--- src/rtl/store_buffer_pkg.sv ---
// store_buffer_pkg
// Shared types and constants for the store buffer that sits after write-back.
// Holds the drain FSM state encoding, the layout of one buffered store, and
// the D-cache request tag that every store-buffer write carries.
// No ports (package).

package store_buffer_pkg;

  // Default geometry of the store path; the top-level parameters default to these.
  localparam int SB_ADDR_W = 64;
  localparam int SB_DATA_W = 64;
  localparam int SB_TAG_W  = 13;

  // Drain state machine: idle, request presented, waiting for the write to complete.
  typedef enum logic [1:0] {
    SB_IDLE     = 2'd0,
    SB_REQ      = 2'd1,
    SB_WAIT_ACK = 2'd2
  } sb_state_t;

  // One committed store waiting to reach the D-cache.
  typedef struct packed {
    logic [SB_ADDR_W-1:0] addr;
    logic [SB_DATA_W-1:0] data;
  } sb_entry_t;

  // D-cache interface tag field encodings.
  typedef enum logic [1:0] {
    CACHE_OP_NONE  = 2'b00,
    CACHE_OP_READ  = 2'b01,
    CACHE_OP_WRITE = 2'b10,
    CACHE_OP_FLUSH = 2'b11
  } cache_op_t;

  typedef enum logic [1:0] {
    CACHE_SPACE_IO     = 2'b00,
    CACHE_SPACE_MEMORY = 2'b01
  } cache_space_t;

  typedef enum logic [1:0] {
    CACHE_KIND_INSTR = 2'b00,
    CACHE_KIND_DATA  = 2'b01
  } cache_kind_t;

  // Every store-buffer request is a data write to memory; low bits are unused id space.
  localparam logic [SB_TAG_W-1:0] SB_WRITE_TAG =
    {CACHE_OP_WRITE, CACHE_SPACE_MEMORY, CACHE_KIND_DATA, 7'b0};

endpackage

--- src/rtl/sb_forward_match.sv ---
// sb_forward_match
// Age-ordered address matcher used for store-to-load forwarding. Finds the
// youngest valid entry whose address equals the lookup address.
// Ports:
//   entries_i  buffered stores (array indexed by physical slot)
//   valid_i    per-slot valid mask
//   head_i     slot of the oldest entry
//   addr_i     address to look up
//   hit_o      some valid entry matches
//   index_o    slot of the youngest matching entry (head_i when no hit)

module sb_forward_match
  import store_buffer_pkg::*;
#(
  parameter int DEPTH = 4
) (
  input  sb_entry_t                    entries_i [DEPTH],
  input  logic [DEPTH-1:0]             valid_i,
  input  logic [$clog2(DEPTH)-1:0]     head_i,
  input  logic [SB_ADDR_W-1:0]         addr_i,
  output logic                         hit_o,
  output logic [$clog2(DEPTH)-1:0]     index_o
);

  localparam int PTR_W = $clog2(DEPTH);

  logic [DEPTH-1:0] slotMatch;

  // Per-slot exact address compare, masked by validity.
  for (genvar g = 0; g < DEPTH; g++) begin : gen_match
    assign slotMatch[g] = valid_i[g] && (entries_i[g].addr == addr_i);
  end

  // Walk from oldest to youngest; the last match seen is the youngest one.
  always_comb begin
    hit_o   = 1'b0;
    index_o = head_i;
    for (int k = 0; k < DEPTH; k++) begin
      if (slotMatch[head_i + PTR_W'(k)]) begin
        hit_o   = 1'b1;
        index_o = head_i + PTR_W'(k);
      end
    end
  end

endmodule

--- src/rtl/store_buffer.sv ---
// store_buffer
// Small FIFO of committed stores between write-back and the D-cache. Write-back
// retires stores into the buffer; a drain FSM writes them to the cache in order
// with the reqcyc/reqack/writeack handshake; younger loads get forwarded data
// from the youngest pending store to the same address.
// Ports:
//   clk, reset                  clock, asynchronous active-high reset
//   push_valid/ready/addr/data  store push from write-back
//   lookup_addr/hit/data        combinational forwarding lookup
//   empty, occupancy            buffer status
//   reqcyc/req/reqdata/reqtag   D-cache write request
//   reqack, writeack            D-cache accept / write completion

module store_buffer
  import store_buffer_pkg::*;
#(
  parameter int DEPTH  = 4,
  parameter int ADDR_W = SB_ADDR_W,
  parameter int DATA_W = SB_DATA_W,
  parameter int TAG_W  = SB_TAG_W
) (
  input  logic                     clk,
  input  logic                     reset,
  input  logic                     push_valid,
  output logic                     push_ready,
  input  logic [ADDR_W-1:0]        push_addr,
  input  logic [DATA_W-1:0]        push_data,
  input  logic [ADDR_W-1:0]        lookup_addr,
  output logic                     lookup_hit,
  output logic [DATA_W-1:0]        lookup_data,
  output logic                     empty,
  output logic [$clog2(DEPTH):0]   occupancy,
  output logic                     reqcyc,
  output logic [ADDR_W-1:0]        req,
  output logic [DATA_W-1:0]        reqdata,
  output logic [TAG_W-1:0]         reqtag,
  input  logic                     reqack,
  input  logic                     writeack
);

  localparam int PTR_W = $clog2(DEPTH);
  localparam int CNT_W = PTR_W + 1;
  localparam logic [CNT_W-1:0] FULL_COUNT = CNT_W'(DEPTH);

  sb_entry_t        entries_q [DEPTH];
  logic [PTR_W-1:0] headPtr_q, tailPtr_q;
  logic [CNT_W-1:0] count_q, count_d;
  sb_state_t        state_q, state_d;

  logic              reqcyc_q, reqcyc_d;
  logic [ADDR_W-1:0] reqAddr_q, reqAddr_d;
  logic [DATA_W-1:0] reqData_q, reqData_d;
  logic [TAG_W-1:0]  reqTag_q, reqTag_d;

  logic             pushFire;
  logic             popFire;
  logic [DEPTH-1:0] validMask;
  logic             matchHit;
  logic [PTR_W-1:0] matchIdx;

  // A full buffer refuses pushes even when a pop lands on the same edge, so
  // readiness depends only on the registered count.
  assign push_ready = (count_q != FULL_COUNT);
  assign pushFire   = push_valid && push_ready;
  assign empty      = (count_q == '0);
  assign occupancy  = count_q;

  assign reqcyc  = reqcyc_q;
  assign req     = reqAddr_q;
  assign reqdata = reqData_q;
  assign reqtag  = reqTag_q;

  // Storage slots are only ever read while valid, so they need no reset.
  always_ff @(posedge clk) begin
    if (pushFire) begin
      entries_q[tailPtr_q] <= '{addr: push_addr, data: push_data};
    end
  end

  // Drain FSM: load the head entry into the request registers from IDLE, hold
  // it through REQ, and pop on writeack (which may coincide with reqack).
  always_comb begin
    state_d   = state_q;
    reqcyc_d  = reqcyc_q;
    reqAddr_d = reqAddr_q;
    reqData_d = reqData_q;
    reqTag_d  = reqTag_q;
    popFire   = 1'b0;
    case (state_q)
      SB_IDLE: begin
        if (count_q != '0) begin
          state_d   = SB_REQ;
          reqcyc_d  = 1'b1;
          reqAddr_d = entries_q[headPtr_q].addr;
          reqData_d = entries_q[headPtr_q].data;
          reqTag_d  = SB_WRITE_TAG;
        end
      end
      SB_REQ: begin
        if (reqack) begin
          reqcyc_d = 1'b0;
          if (writeack) begin
            popFire = 1'b1;
            state_d = SB_IDLE;
          end else begin
            state_d = SB_WAIT_ACK;
          end
        end
      end
      SB_WAIT_ACK: begin
        if (writeack) begin
          popFire = 1'b1;
          state_d = SB_IDLE;
        end
      end
      default: begin
        state_d  = SB_IDLE;
        reqcyc_d = 1'b0;
      end
    endcase
  end

  // Occupancy bookkeeping; a simultaneous push and pop leaves the count alone.
  always_comb begin
    count_d = count_q;
    unique case ({pushFire, popFire})
      2'b10:   count_d = count_q + CNT_W'(1);
      2'b01:   count_d = count_q - CNT_W'(1);
      default: count_d = count_q;
    endcase
  end

  // Pointers, count, FSM state and request registers; reset abandons any
  // in-flight cache transaction immediately.
  always_ff @(posedge clk or posedge reset) begin
    if (reset) begin
      headPtr_q <= '0;
      tailPtr_q <= '0;
      count_q   <= '0;
      state_q   <= SB_IDLE;
      reqcyc_q  <= 1'b0;
      reqAddr_q <= '0;
      reqData_q <= '0;
      reqTag_q  <= '0;
    end else begin
      if (pushFire) begin
        tailPtr_q <= tailPtr_q + PTR_W'(1);
      end
      if (popFire) begin
        headPtr_q <= headPtr_q + PTR_W'(1);
      end
      count_q   <= count_d;
      state_q   <= state_d;
      reqcyc_q  <= reqcyc_d;
      reqAddr_q <= reqAddr_d;
      reqData_q <= reqData_d;
      reqTag_q  <= reqTag_d;
    end
  end

  // A slot is valid when its distance from head (mod DEPTH) is below count;
  // the head stays valid while its write is in flight.
  for (genvar g = 0; g < DEPTH; g++) begin : gen_valid
    logic [PTR_W-1:0] age;
    assign age          = PTR_W'(g) - headPtr_q;
    assign validMask[g] = ({1'b0, age} < count_q);
  end

  sb_forward_match #(
    .DEPTH (DEPTH)
  ) u_forward_match (
    .entries_i (entries_q),
    .valid_i   (validMask),
    .head_i    (headPtr_q),
    .addr_i    (lookup_addr),
    .hit_o     (matchHit),
    .index_o   (matchIdx)
  );

  assign lookup_hit  = matchHit;
  assign lookup_data = matchHit ? entries_q[matchIdx].data : '0;

  // Internal consistency checks.
  a_no_push_when_full: assert property (
    @(posedge clk) disable iff (reset) (count_q == FULL_COUNT) |-> !pushFire
  );

  a_req_stable: assert property (
    @(posedge clk) disable iff (reset)
      (reqcyc && !reqack) |=> ($stable(req) && $stable(reqdata))
  );

endmodule

--- config.mk ---
export PLATFORM = ihp-sg13g2
export DESIGN_NAME = store_buffer
export DESIGN_NICKNAME = d
export VERILOG_FILES = /design/src/rtl/store_buffer_pkg.sv /design/src/rtl/sb_forward_match.sv /design/src/rtl/store_buffer.sv
export SDC_FILE = /design/constraint.sdc
export NUM_CORES = 1
export LEC_CHECK = 0
export BUFFER_PORTS_ARGS = -buffer_cell sg13g2_buf_2
export CORE_UTILIZATION = 30
export CTS_CLUSTER_SIZE = 7
export DETAILED_ROUTE_END_ITERATION = 7
export GPL_TIMING_DRIVEN = 0
export SLEW_MARGIN = 10
export SYNTH_ARGS = -nofsm -noshare
export SYNTH_HDL_FRONTEND = slang
export SYNTH_SLANG_ARGS = --single-unit
export TNS_END_PERCENT = 1
--- constraint.sdc ---
create_clock -name clk -period 2.9 [get_ports clk]
set_input_delay 0.145 -clock clk [delete_from_list [all_inputs] [get_ports clk]]
set_output_delay 0.145 -clock clk [all_outputs]
set_load 0.05 [all_outputs]
# Yosys cells after proc, flatten, opt, wreduce, memory -nomap -nowiden

Index checks and enable logic that the tools add are counted.

Register bits after elaboration: 651
Latch bits: 0
Bits in writable memories: 0
ROM bits: 0
Bits of input ports: 197
Output and inout port bits: 212
Logic and storage cells: 104
Memories: 0

Add/subtract/negate cells: 10
Multiply operators: 0
Div/mod/pow operators: 0
Magnitude comparators: 12
Equal/unequal tests: 12
Shifts and indexed selects: 0
Muxes and demuxes: 37
Bitwise logic cells: 4
Reduce and logical (&&, ||, !) cells: 13

Operators with widths:

| operator              | count |
|---|---|
| $bmux W128 S2         | 2 |
| $bwmux W512           | 1 |
| $mux W128             | 3 |
| $demux W128 S2        | 1 |
| $eq A64 B64 Y1        | 4 |
| $mux W64              | 3 |
| $mux W2               | 7 |
| $lt A2 B3 Y1          | 4 |
| $lt A2 B3 Y1 const B  | 4 |
| $mux W1               | 12 |
| $ge A3 B3 Y1 const B  | 3 |
| $not A2 Y3            | 3 |
| $bmux W1 S2           | 4 |
| $logic_and A1 B1 Y1   | 6 |
| $ne A2 B2 Y1 const B  | 3 |
| $pmux W2 S3           | 1 |
| $pmux W3 S2           | 1 |
| $reduce_and A3 Y1     | 2 |
| $add A2 B1 Y2 const B | 2 |
| $add A2 B2 Y2 const B | 2 |
| $eq A2 B1 Y1 const B  | 2 |
| $eq A2 B2 Y1 const B  | 2 |
| $sub A1 B2 Y2 const A | 2 |
| $sub A2 B2 Y2 const A | 2 |
| other kinds (12)      | 12 |

# Longest topological paths before layout

Gate-level depths: netlist of run 1.

Word-level depth: 13
Depth in mapped cells: 14

# Hierarchy

A second synthesis of run 1 with hierarchy kept.

Cell total of the unflattened synthesis: 2256
Area, all modules: 61785.2 µm²

By module, submodules not included:

| module           | times used | cells an instance | area each (µm²) | sequential area each (µm²) |
|---|---|---|---|---|
| store_buffer     | 1          | 1770              | 55812.7         | 31891.7 |
| sb_forward_match | 1          | 486               | 5972.5          | 0.0 |

# Worst setup path after synthesis of run 1

No wires, ideal clock.

Path type: register to output
Start: register count_q[2], in the netlist occupancy[2]
End: output port lookup_data[12]
Arrival time: 1.931 ns
Slack: 0.824 ns
Stages on the path, launching flop included: 14
Buffers on the path: 4
Path through: dfrbpq_1 -> buf_2 -> nor3_1 -> buf_4 -> nor3_1 -> nand4_1 -> nor4_2 -> nand4_1 -> nand4_1 -> buf_8 -> buf_8 -> nand4_1 -> a21oi_2 -> a21o_1

Longest elaborated chain between the ends: 12
Elaborated cells between the ends (all ways): 28

RTL lines:

| element                                     | RTL line               | text |
|---|---|---|
| start, declared                             | store_buffer.sv:47     | `logic [CNT_W-1:0] count_q, count_d;` |
| start signal, assigned                      | store_buffer.sv:152    | `count_q <= count_d;` |
| $lt A2 B3 Y1                                | store_buffer.sv:166    | `assign validMask[g] = ({1'b0, age} < count_q);` |
| $logic_and A1 B1 Y1                         | sb_forward_match.sv:31 | `assign slotMatch[g] = valid_i[g] && (entries_i[g].addr == addr_i);` |
| $bmux W1 S2                                 | sb_forward_match.sv:39 | `if (slotMatch[head_i + PTR_W'(k)]) begin` |
| $mux W1 (not written as such)               | sb_forward_match.sv:39 |  |
| $mux W2 (3 in a row)                        | sb_forward_match.sv:39 |  |
| $not A2 Y3 (not written as such)            | store_buffer.sv:181    | `assign lookup_data = matchHit ? entries_q[matchIdx].data : '0;` |
| $bmux W128 S2                               | store_buffer.sv:181    |  |
| $mux W64 (not written as such) (2 in a row) | store_buffer.sv:181    |  |
| $mux W64 (*)                                | store_buffer.sv:181    |  |
| end, declared                               | store_buffer.sv:30     | `output logic [DATA_W-1:0] lookup_data,` |

Every way passes the cells marked *; elsewhere a longest branch is shown, timed or not. The select of a mux whose other input is x is not followed.

# Worst setup path in the final report of run 1

Start: register entries_q[487] (netlist name)
End: output port lookup_data[56]

Longest elaborated chain between the ends: 12
Elaborated cells between the ends (all ways): 22

RTL lines:

| element                                     | RTL line               | text |
|---|---|---|
| start, declared                             | store_buffer.sv:45     | `sb_entry_t entries_q [DEPTH];` |
| start signal, assigned by index             | store_buffer.sv:76     | `entries_q[tailPtr_q] <= '{addr: push_addr, data: push_data};` |
| $eq A64 B64 Y1 (*)                          | sb_forward_match.sv:31 |  |
| $logic_and A1 B1 Y1 (*)                     | sb_forward_match.sv:31 |  |
| $bmux W1 S2                                 | sb_forward_match.sv:39 |  |
| $mux W1 (not written as such)               | sb_forward_match.sv:39 |  |
| $mux W2 (3 in a row)                        | sb_forward_match.sv:39 |  |
| $not A2 Y3 (not written as such)            | store_buffer.sv:181    |  |
| $bmux W128 S2                               | store_buffer.sv:181    |  |
| $mux W64 (not written as such) (2 in a row) | store_buffer.sv:181    |  |
| $mux W64 (*)                                | store_buffer.sv:181    |  |

Marks and branches as above.

==> results of run 1 <==
routing by layer:
layer | global-route usage (%) | wire length (um) | vias up
Metal1 | - | - | 12300
Metal4 | 0.754 | 9150 | 49
Metal3 | 15.9 | 83400 | 817
Metal5 | 0.0741 | 659 | -
Metal2 | 21.8 | 88400 | 11800
registers in the layout, summed over array words and instances (netlist names):
name,count
reqdata,64
state_q,2
occupancy,3
reqtag,1
reqcyc,1
entries_q,512
headPtr_q,2
tailPtr_q,2
req,64
layout by cell type, fill, tap and decap left out, drive strengths merged, types with 10 or more instances in the layout:
cell type	instances
tiehi	512
mux2	704
inv	10
tielo	10
buf	933
nand2b	19
a21o	66
xor2	160
dlygate4sd3	130
nor2	17
nor4	79
nor3	10
dfrbpq	651
a21oi	67
nand2	23
nor2b	28
and2	10
nand4	119
mux4	128
nand3	84
xnor2	98
final timing paths:
check,from,to,cells past startpoint
min in group asynchronous,reset,req[63]$_DFFE_PP0P_,4
max in group asynchronous,reset,req[40]$_DFFE_PP0P_,7
max reg2reg,occupancy[0]$_DFFE_PP0P_,entries_q[353]$_DFFE_PP_,14
max,entries_q[487]$_DFFE_PP_,lookup_data[56],16
min,push_valid,occupancy[2]$_DFFE_PP0P_,4
min reg2reg,reqcyc$_DFFE_PP0P_,reqcyc$_DFFE_PP0P_,2
what timing repair did:
| action | 4_1_cts | 5_1_grt |
|---|---|---|
| setup endpoints to repair | 63 | 65 |
| resized for setup | 214 | 78 |
| setup buffers | 33 | 11 |
| pin swaps | 54 | 46 |
| endpoints found under the hold margin | 515 | 0 |
| hold buffers | 130 | 0 |
area by class of cell:
class | instances | area share [%]
Antenna cell | 1 | 0.00681
Buffer | 265 | 3.93
Clock buffer | 113 | 6.42
Inverter | 10 | 0.0681
Multi-Input combinational cell | 1648 | 34.5
Sequential cell | 651 | 39.9
Tie cell | 522 | 4.74
Timing Repair Buffer | 685 | 10.4
report_power, final:
| part | internal (mW) | total [mW] | switching [mW] |
|---|---|---|---|
| sequential | 18.6 | 20.9 | 2.33 |
| clock | 5.65 | 8.57 | 2.91 |
| combinational | 8.66 | 16.9 | 8.27 |
| total | 32.9 | 46.4 | 13.5 |
worst register-to-register path, stage by stage, from the launching register on:
cell and delay [ns]:
dfrbpq_1 0.21, buf_2 0.11, buf_2 0.13, nand2b_1 0.10
or2_1 0.09, nand2_1 0.18, inv_1 0.08, nand2_1 0.08
nor2_1 0.07, buf_2 0.17, buf_2 0.15, buf_1 0.28
buf_2 0.20, buf_1 0.31, mux2_1 0.24
synth_stat cells (all sizes together):
library cell  count
and3              1
a221oi            2
mux2            704
xor2            160
dfrbpq          651
a21oi            67
nor2b            28
buf             266
nor2             17
and2             10
nand3b            2
o21ai             8
nand2b           19
nor4             79
or4               2
a22oi             5
nand2            23
nand4           119
xnor2            98
or2               6
tielo             1
or3               1
inv              10
tiehi             1
nor3             10
mux4            128
a21o             66
and4              9
nand3            84
cell families after synthesis:
kind of cell / count (synthesis) / share of synthesized area (%)
multiplexers: 832 / 28.3
flip-flops: 651 / 51.0
AND/OR/NAND/NOR: 410 / 6.76
buffers and inverters: 276 / 5.15
XOR/XNOR: 258 / 5.99
AO/OA/AOI/OAI: 148 / 2.76
other: 2 / 0.0232
per-stage QoR:
stage               util [%]  instance area [um^2]  cells  hold slack [ns]
CTS                     38.4                 79300   3885           0.0646
global route            38.6                 79900   3895           0.0561
finish                  38.6                 79900   3895            0.122
global placement        33.5                 69300   3430            0.271
detailed placement      34.1                 70600   3609            0.272
floorplan                  -                 66200   3097            0.198
==> results.json, run 1 <==
{
  "slowest_delay_ns": 0.32,
  "drv_cap": 0,
  "ant_nets": 0,
  "clock_sinks": 651,
  "die_h_um": 491,
  "final_nets": 4090,
  "grtUsageTotal_pct": 9.48,
  "rsz0062_at_grt": "yes",
  "root_buffer": "buf_16",
  "fin_crit_sh_pct": 103,
  "final-max-slew-violation-count": 0,
  "leakage_nw": 8590,
  "p_per_area_nw_per_um2": 581,
  "drcViolationCount": 0,
  "viasPerCell": 6.39,
  "grt_max_degree": 17,
  "fp.coreArea_um2": 207000,
  "grt.overflow.total": 0,
  "violations": "max-fanout violations, negative setup slack",
  "ys_ff_latch": 651,
  "hold_class": "in2reg",
  "first_pass_iters": 5,
  "rows": 120,
  "synth_area_leaders": "dfrbpq_1 51%, mux2_1 20%, mux4_1 7.8%",
  "max_freq_mhz": 336,
  "place_ws_ns": -0.649,
  "crit_fanout": 8,
  "p_total_mw": 46.4,
  "place.gp.congestion": 0.595,
  "worst-setup-path-type": "reg2out",
  "synth.top_cell.area_share_pct": 51.0,
  "final-setup-viol-count": 41,
  "taps": 0,
  "crit_required_ns": 2.76,
  "synth_top_area_cell": "dfrbpq_1",
  "hpwl_um": 146000,
  "drtIter0Drc": 1750,
  "status": "finished, violations left",
  "synth.distinct_cells": 37,
  "critPathBufInv": 7,
  "cp_common_cell": "buf_2",
  "antenna_found_initial": 6,
  "final_hold_viol_count": 0,
  "start_util_pct": 30.2,
  "routed_wl_um": 182000,
  "setup-tns-final_ns": -1.38,
  "synth_seq_area_share_pct": 51.0,
  "yosysWarnings": 1,
  "path_cells": "xor2_1 > nor4_2 > nand4_1 > nor4_2 > buf_2 > nand3_1 > a22oi_1 > buf_2 > nand2_2 > buf_16 > buf_2 > buf_16 > buf_8 > mux2_1 > a21o_1 > buf_8",
  "avgSynthCellArea_um2": 24.2,
  "max_slew_margin_pct": 76.3,
  "grt_pass1_wl_um": 247000,
  "regToRegSetupSlack_ns": 0.40,
  "arrival_ns": 2.83,
  "cts_buffer_depth": 3,
  "layout_setup_ws_ns": -0.0750,
  "wl_per_cell_um": 46.6,
  "irDropWorstVdd_v": 0.00810,
  "drive_gt1_share_pct": 19.6,
  "path_delay_family": "simple AND/OR/NAND/NOR gates",
  "regArea_um2": 31900,
  "fin_skew_ns": 0.0120,
  "clock_latency_ns": 0.36,
  "h-tree-depth": 4,
  "multiInputGateArea_um2": 27500,
  "fillers": 12300,
  "die-area_um2": 241000,
  "grt_pass1_vias": 26100,
  "synthesis.area_um2": 62500,
  "drv_fanout": 1,
  "crit_slowest_cell": "nor4_2",
  "io_buffer_count": 333,
  "start_kind": "register",
  "layout_min_cycle_time_ns": 2.98,
  "num_vias": 24900,
  "cts_tree": "built",
  "clk_pin_slew_worst_paths_ns": 0.03,
  "endpoint_kind": "output pin",
  "area_growth_pct": 27.9,
  "ioPinCount": 409,
  "syn_inst": 2577,
  "fp.dieW_um": 491,
  "worst_pin_slew_ns": 0.595,
  "cts_buffers": 110
}
Note: power is estimated with default switching activity, not from simulation.
==> inputs of run 2 (changes only) <==
--- a/config.mk
+++ b/config.mk
@@ -6,12 +6,14 @@
 export NUM_CORES = 1
 export LEC_CHECK = 0
 export BUFFER_PORTS_ARGS = -buffer_cell sg13g2_buf_2
-export CORE_UTILIZATION = 30
+export CORE_UTILIZATION = 53
 export CTS_CLUSTER_SIZE = 7
 export DETAILED_ROUTE_END_ITERATION = 7
 export GPL_TIMING_DRIVEN = 0
+export PLACE_DENSITY = 0.78
 export SLEW_MARGIN = 10
 export SYNTH_ARGS = -nofsm -noshare
 export SYNTH_HDL_FRONTEND = slang
+export SYNTH_HIERARCHICAL = 1
 export SYNTH_SLANG_ARGS = --single-unit
 export TNS_END_PERCENT = 1
==> run 2 against run 1 <==
  * Worst hold slack got worse by 0.088 ns
  * Critical endpoint is now lookup_data[38]
  * The run still ends with max-fanout violations, negative setup slack unresolved
  * Global-route usage increased by 4.3 points
  * Sequential cell count unchanged
  * Clock-buffer cell count unchanged
  * Synthesized cell count decreased by 12%
  * Via count decreased by 9.8%
==> results.json, run 2 <==
{
  "drv_cap": 0,
  "final-max-slew-violation-count": 0,
  "grt_pass1_vias": 23900,
  "final_cell_mix": "646 x dfrbpq_1, 644 x mux2_1, 512 x tiehi, 335 x buf_2, 192 x mux4_1",
  "cts_tree": "built",
  "diodes": 0,
  "worst-setup-path-type": "reg2out",
  "drcViolationCount": 0,
  "area_growth_pct": 27.8,
  "max_freq_mhz": 321,
  "ys_ff_latch": 651,
  "crit_fanout": 8,
  "place.gp.congestion": 0.588,
  "cts_buffer_depth": 3,
  "final_nets": 3734,
  "final_hold_viol_count": 0,
  "fin_skew_ns": 0.0408,
  "violations": "max-fanout violations, negative setup slack",
  "viasPerCell": 6.35,
  "cts_buffers": 110,
  "synth_top_area_cell": "dfrbpq_1",
  "cp_common_cell": "buf_16",
  "avgSynthCellArea_um2": 27.4,
  "grt_max_degree": 17,
  "endpoint_kind": "output pin",
  "drtIter0Drc": 1533,
  "fp.dieW_um": 376,
  "route.metal4.wl_um": 5870,
  "drv_fanout": 1,
  "layout_commonest_cell": "dfrbpq_1",
  "hpwl_um": 120000,
  "h-tree-depth": 4,
  "p_total_mw": 47.0,
  "synth.top_cell.area_share_pct": 51.6,
  "final_area_um2": 79000,
  "grt_pass1_wl_um": 215000,
  "slowest_delay_ns": 0.26,
  "layout_min_cycle_time_ns": 3.12,
  "root_buffer": "buf_16",
  "synthesis.area_um2": 61800,
  "synth.distinct_cells": 37,
  "ys_top_cells_by_count": "651 x dfrbpq_1, 644 x mux2_1, 192 x mux4_1, 167 x xnor2_1",
  "routed_wl_um": 153000,
  "yosysMostFrequentCell": "dfrbpq_1",
  "place_ws_ns": -1.66,
  "synth_area_leaders": "dfrbpq_1 52%, mux2_1 19%, mux4_1 12%",
  "crit_required_ns": 2.76,
  "yosysWarnings": 4,
  "syn_inst": 2256,
  "max_slew_margin_pct": 79.8,
  "regMostFlops": "entries_q",
  "final-setup-viol-count": 63,
  "p_per_area_nw_per_um2": 595,
  "grt.overflow.total": 0,
  "rows": 89,
  "taps": 0,
  "synthFlopType": "dfrbpq_1",
  "num_vias": 22500,
  "clock_sinks": 651,
  "dr_wl_metal3_um": 65800,
  "leakage_nw": 3020,
  "die-area_um2": 142000,
  "grtUsageTotal_pct": 13.8,
  "crit_slowest_cell": "mux4_1",
  "layout_setup_ws_ns": -0.216,
  "antenna_found_initial": 1,
  "fp.coreArea_um2": 115000,
  "synth_seq_area_share_pct": 51.6,
  "clk_pin_slew_worst_paths_ns": 0.03,
  "wl_per_cell_um": 43.3,
  "first_pass_iters": 5,
  "largest_reg_flops": 512,
  "drive_gt1_share_pct": 20.3,
  "start_kind": "register",
  "maxUsedRoutingLayer": "Metal5",
  "worst_pin_slew_ns": 0.506,
  "start_util_pct": 53.9,
  "io_buffer_count": 358,
  "stdcell_count": 3538,
  "dp.cells": 3274,
  "clock_latency_ns": 0.37,
  "arrival_ns": 2.97,
  "fin_crit_sh_pct": 107,
  "status": "finished, violations left",
  "rsz0062_at_grt": "yes",
  "ioPinCount": 409,
  "wl_metal2_um": 81200,
  "dpl_cell_area_um2": 69800,
  "path_cells": "buf_8 > buf_16 > buf_16 > buf_16 > a22oi_1 > o21ai_1 > nand4_1 > nor4_2 > nand4_1 > nor4_2 > buf_2 > a21oi_2 > nor4_2 > buf_2 > buf_8 > buf_16 > buf_16 > buf_16 > mux4_1 > and2_2 > buf_8",
  "irDropWorstVdd_v": 0.0272,
  "hold_class": "in2reg",
  "ant_nets": 0,
  "die_h_um": 376
}
[run 2: cell count changes in the layout (fill, tap and decap cells not counted), sizes merged, moves of 56 or more]
cell,change
a21oi,-62
a21o,-66
nand3,-78
and2,+56
nand4,-57
buf,-106
xnor2,+69
mux4,+64
mux2,-60
xor2,-125
[run 2: path summary, 6_finish.rpt]
kind,from,to,slack [ns],depth (start not counted)
worst max register to register,occupancy[2]$_DFFE_PP0P_,entries_q[121]$_DFFE_PP_,0.80,10
min in group asynchronous,reset,req[34]$_DFFE_PP0P_,0.56,3
max in group asynchronous,reset,reqdata[36]$_DFFE_PP0P_,1.58,6
worst max-delay path,headPtr_q[0]$_DFFE_PP0P_,lookup_data[38],-0.22,21
worst min-delay path,push_addr[60],entries_q[252]$_DFFE_PP_,0.03,2
worst min register to register,reqcyc$_DFFE_PP0P_,reqcyc$_DFFE_PP0P_,0.30,2
[run 2: per-layer routing]
layer / up-vias / GRT usage [%]
Metal1: 11100 / -
Metal2: 10700 / 34.4
Metal3: 638 / 21.4
Metal4: 28 / 0.509
Metal5: - / 0
[run 2: stage by stage]
stage / util [%] / TNS (ns) / hold WS (ns)
final: 68.9 / -9.94 / 0.0349
after floorplan: - / 0 / 0.198
after detailed placement: 60.9 / -92.44 / 0.291
after CTS: 68.7 / -13.01 / 0.00288
after global placement: 60.0 / -190.03 / 0.283
after global routing: 68.9 / -21.40 / 0.0225
[run 2: critical path: cells and delay by family, from the launching register on]
family,cells,cell delay (ns)
flip-flops,1,0.19
multiplexers,1,0.26
AO/OA/AOI/OAI,3,0.34
buffers and inverters,11,0.94
AND/OR/NAND/NOR,6,0.89
[run 2: area by class of cell]
cell class,instances,area [um^2]
buffer,187,4560
timing repair buffer,653,7940
clock buffer,113,5130
inverter,45,249
fill,4647,35700
sequential,651,31900
tie,522,3790
multi-input combinational,1367,25400
[run 2: kinds of logic (layout without fill, tap and decap cells)]
family | count (synthesis) | after routing | share of synthesized area (%)
AND/OR/NAND/NOR | 278 | 278 | 4.58
AO/OA/AOI/OAI | 51 | 51 | 0.865
flip-flops | 651 | 651 | 51.6
other | 2 | 522 | 0.0235
XOR/XNOR | 202 | 202 | 4.75
buffers and inverters | 236 | 998 | 7.41
multiplexers | 836 | 836 | 30.8
[run 2: timing repair]
item / in CTS / in global routing
pin swaps: 17 / 25
hold buffers: 125 / 1
gates resized for setup: 240 / 24
endpoints found under the hold margin: 478 / 1
setup buffers: 18 / 12
setup endpoints to repair: 65 / 64
[run 2: report_power, final]
| group | internal, mW | switching, mW |
|---|---|---|
| Combinational | 9.90 | 7.52 |
| Clock | 5.65 | 2.83 |
| Sequential | 18.6 | 2.55 |
==> inputs of run 3 (changes only) <==
--- a/config.mk
+++ b/config.mk
@@ -11,6 +11,7 @@
 export DETAILED_ROUTE_END_ITERATION = 7
 export GPL_TIMING_DRIVEN = 0
 export PLACE_DENSITY = 0.78
+export REMOVE_ABC_BUFFERS = 1
 export SLEW_MARGIN = 10
 export SYNTH_ARGS = -nofsm -noshare
 export SYNTH_HDL_FRONTEND = slang
==> run 3 against run 2 <==
  * The flow still finishes with violations (max-fanout violations, negative setup slack)
  * Global-route usage decreased by 0.23 points
  * Fmax is 2.9% higher
  * Clock-buffer cell count unchanged
  * Cell count down 1.8%
  * Utilization is 3.2 points lower
  * Critical path type unchanged
  * Critical endpoint is now lookup_data[37]
==> results.json, run 3 (same netlist as run 2, synthesis figures left out) <==
{
  "clk_pin_slew_worst_paths_ns": 0.02,
  "wl_per_cell_um": 43.5,
  "h-tree-depth": 4,
  "p_total_mw": 45.5,
  "worst-setup-path-type": "reg2out",
  "layout_min_cycle_time_ns": 3.03,
  "ioPinCount": 409,
  "routed_wl_um": 151000,
  "dpl_cell_area_um2": 66400,
  "first_pass_iters": 5,
  "layout_commonest_cell": "dfrbpq_1",
  "hpwl_um": 117000,
  "rsz0062_at_grt": "yes",
  "clock_sinks": 651,
  "final_nets": 3670,
  "root_buffer": "buf_16",
  "fin_skew_ns": 0.0169,
  "taps": 0,
  "fp.coreArea_um2": 115000,
  "die-area_um2": 142000,
  "status": "finished, violations left",
  "final_hold_viol_count": 0,
  "drv_cap": 0,
  "antenna_found_initial": 1,
  "final_area_um2": 75300,
  "p_per_area_nw_per_um2": 605,
  "layout_setup_ws_ns": -0.127,
  "worst_pin_slew_ns": 0.650,
  "grtUsageTotal_pct": 13.5,
  "drtIter0Drc": 1523,
  "grt.overflow.total": 0,
  "cts_buffer_depth": 3,
  "cp_common_cell": "buf_16",
  "regMostFlops": "entries_q",
  "num_vias": 22600,
  "final-max-slew-violation-count": 0,
  "final_cell_mix": "648 x dfrbpq_1, 644 x mux2_1, 512 x tiehi, 341 x buf_2, 200 x buf_1",
  "clock_latency_ns": 0.35,
  "grt_pass1_wl_um": 214000,
  "grt_max_degree": 17,
  "slowest_delay_ns": 0.23,
  "start_kind": "register",
  "crit_fanout": 8,
  "place.gp.congestion": 0.540,
  "viasPerCell": 6.50,
  "arrival_ns": 2.88,
  "fp.dieW_um": 376,
  "io_buffer_count": 398,
  "max_slew_margin_pct": 74.1,
  "grt_pass1_vias": 23900,
  "path_delay_family": "buffers and inverters",
  "hold_class": "in2reg",
  "dp.cells": 3204,
  "drive_gt1_share_pct": 17.1,
  "violations": "max-fanout violations, negative setup slack",
  "rows": 89,
  "finish.utilization_pct": 65.6,
  "max_freq_mhz": 330,
  "place_ws_ns": -1.89,
  "critPathBufInv": 10,
  "largest_reg_flops": 512,
  "drv_fanout": 1,
  "leakage_nw": 3140,
  "die_h_um": 376,
  "drcViolationCount": 0,
  "diodes": 0,
  "final-setup-viol-count": 62,
  "irDropWorstVdd_v": 0.00875,
  "cts_buffers": 110,
  "endpoint_kind": "output pin",
  "crit_required_ns": 2.76,
  "fin_crit_sh_pct": 104,
  "path_cells": "buf_8 > buf_16 > buf_16 > o21ai_1 > a221oi_1 > or2_1 > o21ai_1 > nor4_2 > nand4_1 > buf_2 > nor4_2 > buf_1 > nor4_2 > buf_8 > buf_16 > buf_16 > buf_16 > mux4_1 > and2_1 > buf_4",
  "ant_nets": 0,
  "stdcell_count": 3474,
  "cts_tree": "built",
  "fillers": 4893,
  "crit_slowest_cell": "nor4_2",
  "start_util_pct": 53.9,
  "area_growth_pct": 21.8
}
## run 3: changes by cell type in the layout (fill, tap and decap cells not counted), moves of 6 or more
cell	delta
buf_8	-71
buf_16	-58
buf_1	+34
buf_4	+20
and2_1	+12
and2_2	-12
buf_2	+6
## run 3: repair_timing
action,in CTS,in global routing
resized for setup,167,53
setup buffers,16,18
pin swaps,12,12
endpoints found under the setup margin,65,65
hold endpoints to repair,499,0
cloned,0,0
hold buffers,131,0
## run 3: final timing paths
| check | startpoint | endpoint | slack (ns) | cells after the start |
|---|---|---|---|---|
| setup / recovery | headPtr_q[0]$_DFFE_PP0P_ | lookup_data[37] | -0.13 | 20 |
| hold / removal | push_valid | occupancy[2]$_DFFE_PP0P_ | 0.15 | 4 |
| setup reg to reg | occupancy[0]$_DFFE_PP0P_ | entries_q[508]$_DFFE_PP_ | 0.28 | 9 |
| hold reg to reg | reqcyc$_DFFE_PP0P_ | reqcyc$_DFFE_PP0P_ | 0.30 | 2 |
| max in group asynchronous | reset | reqdata[52]$_DFFE_PP0P_ | 1.55 | 6 |
| min in group asynchronous | reset | req[6]$_DFFE_PP0P_ | 0.58 | 4 |
## run 3: where the power goes
group / switching [mW] / internal [mW] / total [mW]
Combinational: 7.27 / 8.74 / 16.0
Clock: 2.89 / 5.65 / 8.54
Sequential: 2.42 / 18.6 / 21.0
Total: 12.6 / 32.9 / 45.5
## run 3: final cells by class
class	count	area, um^2	area share (%)
Sequential cell	651	31900	42.4
Multi-Input combinational cell	1367	25400	33.7
Timing Repair Buffer	776	8860	11.8
Clock buffer	113	5130	6.81
Tie cell	522	3790	5.03
Inverter	45	245	0.325
## run 3: metal layers
metal	up-vias	track usage, %	wire [um]
Metal1	10900	-	-
Metal2	11000	33.7	80000
Metal3	642	21.2	66000
Metal4	16	0.432	5090
Metal5	-	0	91
## run 3: worst min-delay path: cells and delay by family
family | cells | cell delay (ns)
AOI/OAI and AO/OA | 1 | 0.07
buffers and inverters | 1 | 0.11
and+or+nand+nor | 2 | 0.11
## run 3: metrics by stage
stage                     hold WS (ns)   TNS, ns
after detailed placement         0.293    -94.67
final                            0.145     -4.34
after CTS                       0.0587     -8.13
after global routing            0.0683    -18.62
after global placement           0.284  -4202.35
after floorplan                  0.198  -1762.35
